<file path="src/rtl/load_store_unit.sv">
`default_nettype none
// ============================================================================
// Module   : load_store_unit
// Brief    : RISC-V byte/half/word load-store stage over a req/ack data bus.
// Revision : 1.0
// ============================================================================
module load_store_unit #(
  parameter int TIMEOUT_CYCLES = 16,
  parameter int CNT_W          = 5
) (
  input  logic        clk,
  input  logic        reset,
  input  logic        mem_read,
  input  logic        mem_write,
  input  logic [2:0]  funct3,
  input  logic [31:0] addr,
  input  logic [31:0] store_data,
  output logic [31:0] load_data,
  output logic        done,
  output logic        stall,
  output logic        misaligned,
  output logic        bus_fault,
  output logic        dmem_req,
  output logic        dmem_we,
  output logic [31:0] dmem_addr,
  output logic [31:0] dmem_wdata,
  output logic [3:0]  dmem_be,
  input  logic [31:0] dmem_rdata,
  input  logic        dmem_ack
);

  localparam logic [1:0]       S_IDLE     = 2'd0;
  localparam logic [1:0]       S_REQ      = 2'd1;
  localparam logic [1:0]       S_DONE     = 2'd2;
  localparam logic [CNT_W-1:0] C_CNT_LAST = CNT_W'(TIMEOUT_CYCLES - 1);

  logic [1:0]       r_state;
  logic [CNT_W-1:0] r_cnt;
  logic [2:0]       r_funct3;
  logic [1:0]       r_off;
  logic             r_we;
  logic [31:0]      r_addr;
  logic [31:0]      r_wdata;
  logic [3:0]       r_be;
  logic [31:0]      r_load;
  logic             r_done;
  logic             r_mis;
  logic             r_fault;

  logic             w_access;
  logic             w_illegal;
  logic [3:0]       w_be;
  logic [31:0]      w_wdata;
  logic [7:0]       w_byte;
  logic [15:0]      w_half;
  logic [31:0]      w_load;

  assign w_access = mem_read | mem_write;

  // A store beats a simultaneous load, so only mem_write selects the store rules.
  always_comb begin
    w_illegal = (funct3[1:0] == 2'b11)
              | ((funct3[1:0] == 2'b01) & addr[0])
              | ((funct3[1:0] == 2'b10) & (addr[1:0] != 2'b00))
              | (mem_write & funct3[2]);
    w_be    = 4'b1111;
    w_wdata = store_data;
    case (funct3[1:0])
      2'b00: begin
        w_wdata = {4{store_data[7:0]}};
        if (mem_write) w_be = 4'b0001 << addr[1:0];
      end
      2'b01: begin
        w_wdata = {2{store_data[15:0]}};
        if (mem_write) w_be = addr[1] ? 4'b1100 : 4'b0011;
      end
      default: begin
        w_wdata = store_data;
        w_be    = 4'b1111;
      end
    endcase
  end

  always_comb begin
    w_byte = dmem_rdata[7:0];
    case (r_off)
      2'd0:    w_byte = dmem_rdata[7:0];
      2'd1:    w_byte = dmem_rdata[15:8];
      2'd2:    w_byte = dmem_rdata[23:16];
      default: w_byte = dmem_rdata[31:24];
    endcase
    w_half = r_off[1] ? dmem_rdata[31:16] : dmem_rdata[15:0];
    case (r_funct3[1:0])
      2'b00:   w_load = r_funct3[2] ? {24'd0, w_byte} : {{24{w_byte[7]}}, w_byte};
      2'b01:   w_load = r_funct3[2] ? {16'd0, w_half} : {{16{w_half[15]}}, w_half};
      default: w_load = dmem_rdata;
    endcase
  end

  always_ff @(posedge clk or posedge reset) begin
    if (reset) begin
      r_state  <= S_IDLE;
      r_cnt    <= '0;
      r_funct3 <= 3'd0;
      r_off    <= 2'd0;
      r_we     <= 1'b0;
      r_addr   <= 32'd0;
      r_wdata  <= 32'd0;
      r_be     <= 4'd0;
      r_load   <= 32'd0;
      r_done   <= 1'b0;
      r_mis    <= 1'b0;
      r_fault  <= 1'b0;
    end else begin
      r_done  <= 1'b0;
      r_mis   <= 1'b0;
      r_fault <= 1'b0;
      case (r_state)
        S_IDLE: begin
          if (w_access) begin
            if (w_illegal) begin
              r_state <= S_DONE;
              r_done  <= 1'b1;
              r_mis   <= 1'b1;
              r_load  <= 32'd0;
            end else begin
              r_state  <= S_REQ;
              r_cnt    <= '0;
              r_funct3 <= funct3;
              r_off    <= addr[1:0];
              r_we     <= mem_write;
              r_addr   <= {addr[31:2], 2'b00};
              r_wdata  <= w_wdata;
              r_be     <= w_be;
            end
          end
        end
        S_REQ: begin
          // Ack is tested first so a last-cycle ack still completes normally.
          if (dmem_ack) begin
            r_state <= S_DONE;
            r_done  <= 1'b1;
            r_load  <= r_we ? 32'd0 : w_load;
          end else if (r_cnt == C_CNT_LAST) begin
            r_state <= S_DONE;
            r_done  <= 1'b1;
            r_fault <= 1'b1;
            r_load  <= 32'd0;
          end else begin
            r_cnt <= r_cnt + CNT_W'(1);
          end
        end
        S_DONE:  r_state <= S_IDLE;
        default: r_state <= S_IDLE;
      endcase
    end
  end

  assign stall      = ((r_state == S_IDLE) & w_access) | (r_state == S_REQ);
  assign dmem_req   = (r_state == S_REQ);
  assign dmem_we    = r_we;
  assign dmem_addr  = r_addr;
  assign dmem_wdata = r_wdata;
  assign dmem_be    = r_be;
  assign load_data  = r_load;
  assign done       = r_done;
  assign misaligned = r_mis;
  assign bus_fault  = r_fault;

endmodule
`default_nettype wire

</file>
<file path="config.mk">
export PLATFORM = ihp-sg13g2
export DESIGN_NAME = load_store_unit
export DESIGN_NICKNAME = d
export VERILOG_FILES = /design/src/rtl/load_store_unit.sv
export SDC_FILE = /design/constraint.sdc
export NUM_CORES = 1
export LEC_CHECK = 0
export BUFFER_PORTS_ARGS = -buffer_cell sg13g2_buf_2
export CORE_ASPECT_RATIO = 1.4
export CORE_MARGIN = 20
export CORE_UTILIZATION = 36
export CTS_BUF_LIST = sg13g2_buf_4
export CTS_CLUSTER_SIZE = 5
export DETAILED_ROUTE_END_ITERATION = 16
export GPL_ROUTABILITY_DRIVEN = 0
export GPL_TIMING_DRIVEN = 0
export SYNTH_ARGS = -nofsm -noshare
export SYNTH_HDL_FRONTEND = slang
export SYNTH_SLANG_ARGS = --single-unit
</file>
<file path="constraint.sdc">
create_clock -name clk -period 2.7 [get_ports clk]
set_clock_uncertainty 0.2 [all_clocks]
set_input_delay 0.135 -clock clk [delete_from_list [all_inputs] [get_ports clk]]
set_output_delay 0.135 -clock clk [all_outputs]
set_load 0.1 [all_outputs]
</file>
==> impl_metrics.toml, run 1 <==
[run_status]
status = "finished, violations left"
violations = "fanout limit"

[critical_path]
path_max_fanout = 8
max_stage_delay_ns = 0.39
cp-start-kind = "input pin"
crit_path_end_kind = "register"
crit_slowest_cell = "dlygate4sd3_1"
crit_required_ns = 2.74
critPathKind = "input pin to register"
arrival_ns = 2.38
path_cells = "dlygate4sd3_1 -> buf_8 -> buf_1 -> a21oi_2 -> o21ai_1 -> dlygate4sd3_1 -> buf_4 -> nor2b_2 -> buf_8 -> buf_16 -> buf_1 -> buf_8 -> buf_1 -> nor2_1 -> a21oi_1"

[timing]
worstMarginPinSlew_ns = 0.301
slew_viol_final = 0
rsz0062_at_grt = "false"
finalHoldViolCount = 0
max-slew-margin-rel = 0.880
finalSetupViolCount = 0
finalCritPeriodShare = 0.866
clock.fmax_ghz = 0.427
fin_crit_ns = 2.34
drv_fanout = 1
finalWorstSetupSlack_ns = 0.361

[yosys]
yosys_most_used_dff = "dfrbpq_1"
syn_avg_cell_area_um2 = 19.6
synthCells = 521
yosysWarnings = 1
yosys.area.top_type_share = 0.547
synth_area_leaders = "dfrbpq_1, mux2_1, a21oi_1"
ys_ff_latch = 114
yosysTopAreaCell = "dfrbpq_1"
ys_seq_area_frac = 0.547
syn_area_um2 = 10200
synth_cell_type_count = 31

[final_layout]
nets = 1051
fillerInstances = 1436
utilization = 0.553
final_cell_mix = "buf_2, dlygate4sd3_1, dfrbpq_1"
syn_to_final_growth_pct = 48.5
layout_commonest_cell = "buf_2"
antennaDiodeCount = 0
drive_above_1_share = 0.330

[floorplan]
die_area_um2 = 43600
start_util = 0.373
io-pin-count = 210
fp.dieH_um = 239
tapCellCount = 0
core_area_um2 = 27400
fp.dieW_um = 182
fp-row-count = 51

[routing]
wl_mm = 31.4
via_count = 5727
ant_nets = 0
wl_per_cell_um = 32.7
post-route-drc-count = 0
dr.first_iter.drc_count = 339
via_per_inst = 5.97
drtPass1Iterations = 5

[power]
powerDensity_nw_per_um2 = 623
peakVddDrop_v = 0.00815
p_leak_uw = 0.903

[clock_network]
ctsLongestPathBuffers = 3
cts.sinks = 114
clkSlewWorstSetupHoldPaths_ns = 0.03
clkLatencyLatePin_ns = 0.38
cts_buffers = 49
h-tree-depth = 5
cts_tree = "built"
root_buffer = "buf_4"

[global_route]
grt_pass1_vias = 5964
grt_pass1_wl_mm = 46.2
antenna_found_initial = 0
grt_max_degree = 17
track_usage = 0.0952
grt.overflow.total = 0

[min_path]
worst_hold_path_type = "input pin to asynchronous set/reset pin"

[flow_run]
maxCapViolCount = 0

[placement]
portBuffers = 206
pre_cts_ws_ns = 0.751
hpwl_mm = 22.6
==> stage by stage <==
stage	hold slack (ns)	std cells	total power [uW]	TNS [ns]	instance area, um^2
2_1_floorplan	0.0561	522	7040	0	10200
3_3_place_gp	0.0717	728	7960	-65.15	12100
3_5_place_dp	0.0744	778	8080	0	12400
4_1_cts	0.00161	958	9440	0	15100
5_1_grt	0.0467	959	9790	0	15200
6_report	0.0792	959	9440	0	15200
==> power by group <==
| part | switching, uW | total (uW) | internal (uW) |
|---|---|---|---|
| registers | 289 | 3580 | 3300 |
| logic | 3340 | 4660 | 1330 |
| clock network | 517 | 1190 | 676 |
==> state kept, by name (all words and copies together) (netlist names) <==
| register | flops |
|---|---|
| misaligned | 1 |
| dmem_wdata | 32 |
| r_state | 2 |
| done | 1 |
| bus_fault | 1 |
| r_cnt | 5 |
| r_funct3 | 3 |
| dmem_we | 1 |
| load_data | 32 |
| dmem_addr | 30 |
| dmem_be | 4 |
| r_off | 2 |
==> timing repair <==
item                      CTS  global route
hold endpoints to repair  109             1
hold buffers              117             1
setup buffers               0             0
resized for setup           0             0
==> synth_stat cells (10+ instances only) <==
library cell  number
buf_8             17
nand2_1           42
nand3_1           10
nor2_1            29
o21ai_1           47
nor2b_1           33
a21oi_1           55
dfrbpq_1         114
a21o_1            10
a22oi_1           12
inv_1             14
mux2_1            56
a21oi_2           13
==> critical path, delay by kind of cell <==
kind | cells | cell delay (ns)
buf+inv | 10 | 1.87
compound gates | 3 | 0.24
simple gates | 2 | 0.14
==> final timing paths <==
| check | startpoint | end | slack, ns | cells after the start |
|---|---|---|---|---|
| worst min-delay path | reset | dmem_addr[6]$_DFFE_PP0P_ | 0.08 | 4 |
| worst max-delay path | funct3[1] | dmem_wdata[8]$_DFFE_PP0P_ | 0.36 | 15 |
| max in group asynchronous | reset | dmem_wdata[18]$_DFFE_PP0P_ | 1.34 | 7 |
| min in group clk | load_data[21]$_DFFE_PP0P_ | load_data[21]$_DFFE_PP0P_ | 0.08 | 2 |
| worst max register to register | r_off[1]$_DFFE_PP0P_ | load_data[3]$_DFFE_PP0P_ | 0.59 | 9 |
| worst min register to register | load_data[21]$_DFFE_PP0P_ | load_data[21]$_DFFE_PP0P_ | 0.08 | 2 |
==> cell type report <==
class	count	area, um^2	share of cell area
Multi-Input combinational cell	352	3830	0.253
Clock inverter	14	76.2	0.00503
Tie cell	2	14.5	0.000958
Sequential cell	114	5580	0.368
Clock buffer	49	711	0.0469
Inverter	16	94.3	0.00622
Buffer	38	686	0.0452
Timing Repair Buffer	374	4160	0.274
==> metal layers <==
layer | track usage | vias up | wire, um
Metal1 | - | 2764 | -
Metal2 | 0.252 | 2728 | 16900
Metal3 | 0.135 | 230 | 12900
Metal4 | 0.00774 | 5 | 1580
Metal5 | 0 | - | 29
==> kinds of logic (layout without fill, tap and decap cells) <==
family | after synthesis | in the layout | synth area share
AND/OR/NAND/NOR | 150 | 150 | 0.128
AO/OA/AOI/OAI | 145 | 145 | 0.146
flip-flops | 114 | 114 | 0.547
multiplexers | 57 | 57 | 0.102
buffers and inverters | 54 | 491 | 0.0764
other | 1 | 2 | 0.000711
Power figures use the tool's default switching activity.
==> inputs of run 2 (changes only) <==
--- a/config.mk
+++ b/config.mk
@@ -6,6 +6,8 @@
 export NUM_CORES = 1
 export LEC_CHECK = 0
 export BUFFER_PORTS_ARGS = -buffer_cell sg13g2_buf_2
+export CELL_PAD_IN_SITES_DETAIL_PLACEMENT = 0
+export CELL_PAD_IN_SITES_GLOBAL_PLACEMENT = 1
 export CORE_ASPECT_RATIO = 1.4
 export CORE_MARGIN = 20
 export CORE_UTILIZATION = 36
@@ -14,6 +16,8 @@
 export DETAILED_ROUTE_END_ITERATION = 16
 export GPL_ROUTABILITY_DRIVEN = 0
 export GPL_TIMING_DRIVEN = 0
+export PLACE_DENSITY_LB_ADDON = 0.1
 export SYNTH_ARGS = -nofsm -noshare
 export SYNTH_HDL_FRONTEND = slang
 export SYNTH_SLANG_ARGS = --single-unit
+export TNS_END_PERCENT = 30
==> run 2 against run 1 <==
  * The flow still finishes with violations (fanout limit)
  * Critical path depth fell by 2
  * Total power is 0.44% lower
  * Combinational power is essentially flat
  * Maximum frequency rose by 7.9%
  * Sequential power about the same
  * Critical path type unchanged
  * Largest power group unchanged
==> impl_metrics.toml, run 2 (synthesized netlist as in run 1, its figures left out) <==
[final_layout]
final_cells = 961
nets = 1053
syn_to_final_growth_pct = 48.9
antennaDiodeCount = 0
drive_above_1_share = 0.329
layout_commonest_cell = "buf_2"
utilization = 0.555
fillerInstances = 1479
fin_area_um2 = 15200
final_cell_mix = "buf_2, dlygate4sd3_1, dfrbpq_1"

[global_route]
grt_pass1_wl_mm = 44.4
grt_max_degree = 17
grt.overflow.total = 0
antenna_found_initial = 0
track_usage = 0.0913
grt_pass1_vias = 5856

[run_status]
violations = "fanout limit"
status = "finished, violations left"

[placement]
placedCellCount = 778
portBuffers = 206
place_area_um2 = 12400
hpwl_mm = 22.3

[clock_network]
clkLatencyLatePin_ns = 0.38
h-tree-depth = 5
cts.sinks = 114
clkSlewWorstSetupHoldPaths_ns = 0.04
cts_buffers = 49
cts_setup_buffers = 0
ctsLongestPathBuffers = 3
post_cts_resize_count = 0
cts_tree = "built"
root_buffer = "buf_4"
cts_hold_buf = 120

[flow_run]
maxCapViolCount = 0

[routing]
post-route-drc-count = 0
dr.first_iter.drc_count = 148
via_per_inst = 5.59
wl_mm = 29.8
ant_nets = 0
drtPass1Iterations = 4
via_count = 5368
wl_per_cell_um = 31.0

[critical_path]
cp-start-kind = "input pin"
critPathKind = "input pin to register"
rr_endpoint = "load_data[1]$_DFFE_PP0P_"
arrival_ns = 2.21
crit_path_start = "mem_write"
cp-endpoint = "dmem_wdata[11]$_DFFE_PP0P_"
reg2reg_from = "r_off[1]$_DFFE_PP0P_"
rrSetupSlack_ns = 0.59
crit_path_end_kind = "register"
crit_required_ns = 2.75
reg2regPathDepth = 9
path_max_fanout = 8

[floorplan]
fp-row-count = 51
start_util = 0.373
tapCellCount = 0
die_area_um2 = 43600
io-pin-count = 210
core_area_um2 = 27400
fp.dieW_um = 182
fp.dieH_um = 239

[power]
total_power_uw = 9400
p_leak_uw = 0.893
powerDensity_nw_per_um2 = 619
peakVddDrop_v = 0.00595

[timing]
worstMarginPinSlew_ns = 0.300
fin_crit_ns = 2.17
whs_ns = 0.0845
max-slew-margin-rel = 0.880
finalCritPeriodShare = 0.803
drv_fanout = 1
finalSetupViolCount = 0
finalHoldViolCount = 0
slew_viol_final = 0
clock.fmax_ghz = 0.461
rsz0062_at_grt = "false"

[min_path]
worst_hold_path_type = "register to register"
[run 2: worst min path at each step]
stage,end,cells past startpoint,slack (ns),from
after global routing,dmem_addr[21]$_DFFE_PP0P_,3,0.06,addr[21]
after detailed placement,load_data[19]$_DFFE_PP0P_,2,0.07,load_data[19]$_DFFE_PP0P_
after global placement,load_data[4]$_DFFE_PP0P_,2,0.07,load_data[4]$_DFFE_PP0P_
after CTS,dmem_addr[23]$_DFFE_PP0P_,3,0.08,addr[23]
final,load_data[19]$_DFFE_PP0P_,2,0.08,load_data[19]$_DFFE_PP0P_
after floorplan,r_cnt[4]$_DFFE_PP0P_,2,0.06,r_cnt[4]$_DFFE_PP0P_
[run 2: power by group]
part	total, uW	switching [uW]	internal [uW]
clock	1190	515	676
combinational	4640	3310	1330
sequential	3570	271	3300
[run 2: through the flow]
step | setup TNS [ns] | setup slack (ns)
floorplan | 0 | 0.202
global placement | -71.70 | -0.688
detailed placement | 0 | 0.730
CTS | 0 | 0.508
global route | 0 | 0.413
finish | 0 | 0.532
[run 2: layer usage]
metal	global-route usage	routed length (um)
Metal5	0	0
Metal4	0	349
Metal3	0.141	13300
Metal2	0.235	16100
[run 2: critical path, cell delays in order]
cell and delay, ns:
dlygate4sd3_1 0.35, buf_2 0.09, nor2_1 0.06, dlygate4sd3_1 0.40
nor3_2 0.13, nor2b_2 0.16, buf_8 0.11, buf_16 0.08
buf_1 0.23, buf_8 0.15, buf_1 0.18, nor2_1 0.08
a21oi_1 0.07
[run 2: area by class of cell]
type	count	area [um^2]	area share
Buffer	38	686	0.0451
Clock buffer	49	711	0.0468
Tie cell	2	14.5	0.000955
Multi-Input combinational cell	352	3830	0.252
Inverter	16	94.3	0.00621
Clock inverter	14	76.2	0.00502
Timing Repair Buffer	376	4190	0.276
Sequential cell	114	5580	0.368
==> inputs of run 3 (changes only) <==
--- a/config.mk
+++ b/config.mk
@@ -5,6 +5,7 @@
 export SDC_FILE = /design/constraint.sdc
 export NUM_CORES = 1
 export LEC_CHECK = 0
+export ABC_AREA = 1
 export BUFFER_PORTS_ARGS = -buffer_cell sg13g2_buf_2
 export CELL_PAD_IN_SITES_DETAIL_PLACEMENT = 0
 export CELL_PAD_IN_SITES_GLOBAL_PLACEMENT = 1
==> constraint.sdc (replaced) <==
create_clock -name clk -period 2.1 [get_ports clk]
set_clock_uncertainty 0.2 [all_clocks]
set_input_delay 0.105 -clock clk [delete_from_list [all_inputs] [get_ports clk]]
set_output_delay 0.105 -clock clk [all_outputs]
set_load 0.1 [all_outputs]
==> run 3 against run 2 <==
  * Final cell count up 8.7%
  * Largest cell class unchanged
  * Total power up 22%
  * The run still ends with fanout limit unresolved
  * Largest power group unchanged
  * Count of clock-buffer cells in the layout unchanged
==> impl_metrics.toml, run 3 <==
[final_layout]
layout_commonest_cell = "buf_2"
multiInputGateArea_um2 = 3910
antennaDiodeCount = 0
fillerInstances = 1563
fin_area_um2 = 15300
final_cell_mix = "buf_2, nand2_1, dlygate4sd3_1"
syn_to_final_growth_pct = 49.2
drive_above_1_share = 0.338
ff_latch_area_um2 = 5580
nets = 1137
final_cells = 1045

[critical_path]
crit_path_start = "funct3[0]"
crit_path_end_kind = "register"
path_buf_inv = 8
reg2reg_from = "r_state[1]$_DFFE_PP0P_"
crit_slowest_cell = "dlygate4sd3_1"
path_max_fanout = 8
max_stage_delay_ns = 0.36
path_delay_family = "buffers and inverters"
arrival_ns = 1.89
path_cells = "dlygate4sd3_1 -> buf_2 -> inv_1 -> nand2_1 -> nand2_1 -> nand2_1 -> nor2_2 -> buf_8 -> buf_8 -> buf_1 -> buf_4 -> buf_1 -> a21oi_1"
cp-start-kind = "input pin"
crit_path_frequent_cell = "nand2_1"
crit_required_ns = 2.15
critPathKind = "input pin to register"

[clock_network]
root_buffer = "buf_4"
h-tree-depth = 5
clkSlewWorstSetupHoldPaths_ns = 0.04
clkLatencyLatePin_ns = 0.38
cts_tree = "built"
cts.sinks = 114
cts_setup_buffers = 0
cts_buffers = 49
ctsLongestPathBuffers = 3

[global_route]
grt_pass1_wl_mm = 45.0
track_usage = 0.0919
grt_pass1_vias = 5982
grt.overflow.total = 0
grt_max_degree = 17
antenna_found_initial = 0

[yosys]
synthTopCellsByCount = "nand2_1, dfrbpq_1, nand2_2"
yosys.area.top_type_share = 0.544
yosysWarnings = 1
syn_area_um2 = 10300
yosysMostFrequentCell = "nand2_1"
syn_avg_cell_area_um2 = 17.0
yosysTopAreaCell = "dfrbpq_1"
synth_area_leaders = "dfrbpq_1, nand2_1, nand2_2"
ys_seq_area_frac = 0.544
synth_cell_type_count = 26
ys_ff_latch = 114
yosys_most_used_dff = "dfrbpq_1"
synthCells = 603

[timing]
worstMarginPinSlew_ns = 0.418
max-slew-margin-rel = 0.833
drv_fanout = 1
finalHoldViolCount = 0
finalCritPeriodShare = 0.880
clock.fmax_ghz = 0.541
fin_crit_ns = 1.85
slew_viol_final = 0
finalWorstSetupSlack_ns = 0.253
rsz0062_at_grt = "false"
finalSetupViolCount = 0
fin_setup_tns_ns = 0

[floorplan]
die_area_um2 = 43800
io-pin-count = 210
tapCellCount = 0
fp.dieH_um = 240
core_area_um2 = 28000
start_util = 0.367
fp.dieW_um = 183
fp-row-count = 52

[power]
total_power_uw = 11500
powerDensity_nw_per_um2 = 751
peakVddDrop_v = 0.0141
p_leak_uw = 0.920

[routing]
wl_metal3_mm = 12.3
ant_nets = 0
drtPass1Iterations = 5
wl_mm = 30.1
highest_layer = "Metal4"
via_per_inst = 5.44
dr.first_iter.drc_count = 319
wl_per_cell_um = 28.8
wl_metal4_um = 914
post-route-drc-count = 0
wl_metal2_mm = 16.9
via_count = 5686

[run_status]
status = "finished, violations left"
violations = "fanout limit"

[placement]
placedCellCount = 856
hpwl_mm = 23.2
portBuffers = 206
place_area_um2 = 12500
pre_cts_ws_ns = 0.137

[min_path]
worst_hold_path_type = "input pin to asynchronous set/reset pin"

[flow_run]
maxCapViolCount = 0
run 3: cell types whose count changed after synthesis, moves of 21 or more:
cell / delta
nor2b_1: -32
inv_1: +21
nand2_2: +56
mux2_1: -25
nand2_1: +96
nor2_1: +24
run 3: worst reg2reg max path: stages, from the launching register on:
cell and delay, ns:
dfrbpq_1 0.18, inv_2 0.04, nand2b_1 0.09, nor2_1 0.10, inv_1 0.08, nor2_2 0.08
buf_8 0.10, buf_8 0.08, buf_1 0.25, buf_4 0.19, buf_1 0.20, a21oi_1 0.12
run 3: where the power goes:
group,internal (uW),switching [uW]
Clock,869,636
Combinational,1520,4040
Sequential,4120,318
run 3: final cells by class:
type | count | area share
flip-flops and latches | 114 | 0.364
repair buffers | 378 | 0.278
multi-input cells | 417 | 0.255
clock buffers | 49 | 0.0464
plain buffers | 33 | 0.0361
inverters | 38 | 0.0144
clock inverters | 14 | 0.00497
tie cells | 2 | 0.000947
run 3: repair_timing:
action / in CTS / in global routing
hold buffers: 126 / 0
endpoints found under the hold margin: 111 / 0
gates resized for setup: 0 / 0
run 3: kinds of logic after synthesis:
logic type | Yosys count | share of synthesized area
AND/OR/NAND/NOR | 294 | 0.238
flip-flops | 114 | 0.544
AO/OA/AOI/OAI | 92 | 0.0876
buffers and inverters | 71 | 0.0752
multiplexers | 31 | 0.0547
other | 1 | 0.000706
run 3: path summary, 6_finish.rpt:
kind	cells past startpoint	to	slack, ns
min reg2reg	2	r_cnt[4]$_DFFE_PP0P_	0.09
max reg2reg	11	dmem_wdata[24]$_DFFE_PP0P_	0.27
max	13	dmem_wdata[24]$_DFFE_PP0P_	0.25
min in group clk	5	dmem_wdata[20]$_DFFE_PP0P_	0.03
max in group asynchronous	6	load_data[23]$_DFFE_PP0P_	1.05
min	4	dmem_addr[28]$_DFFE_PP0P_	0.03
run 3: stage by stage:
step / util / hold slack (ns)
after floorplan: - / 0.00436
after global placement: 0.434 / 0.0624
after detailed placement: 0.446 / 0.0765
after CTS: 0.547 / 0.00502
after global routing: 0.547 / 0.0152
final: 0.547 / 0.0292
run 3: routing by layer:
layer   track usage  vias up
Metal1            -     2941
Metal3        0.131      124
Metal4      0.00275        0
Metal2        0.248     2621
Metal5            0        -
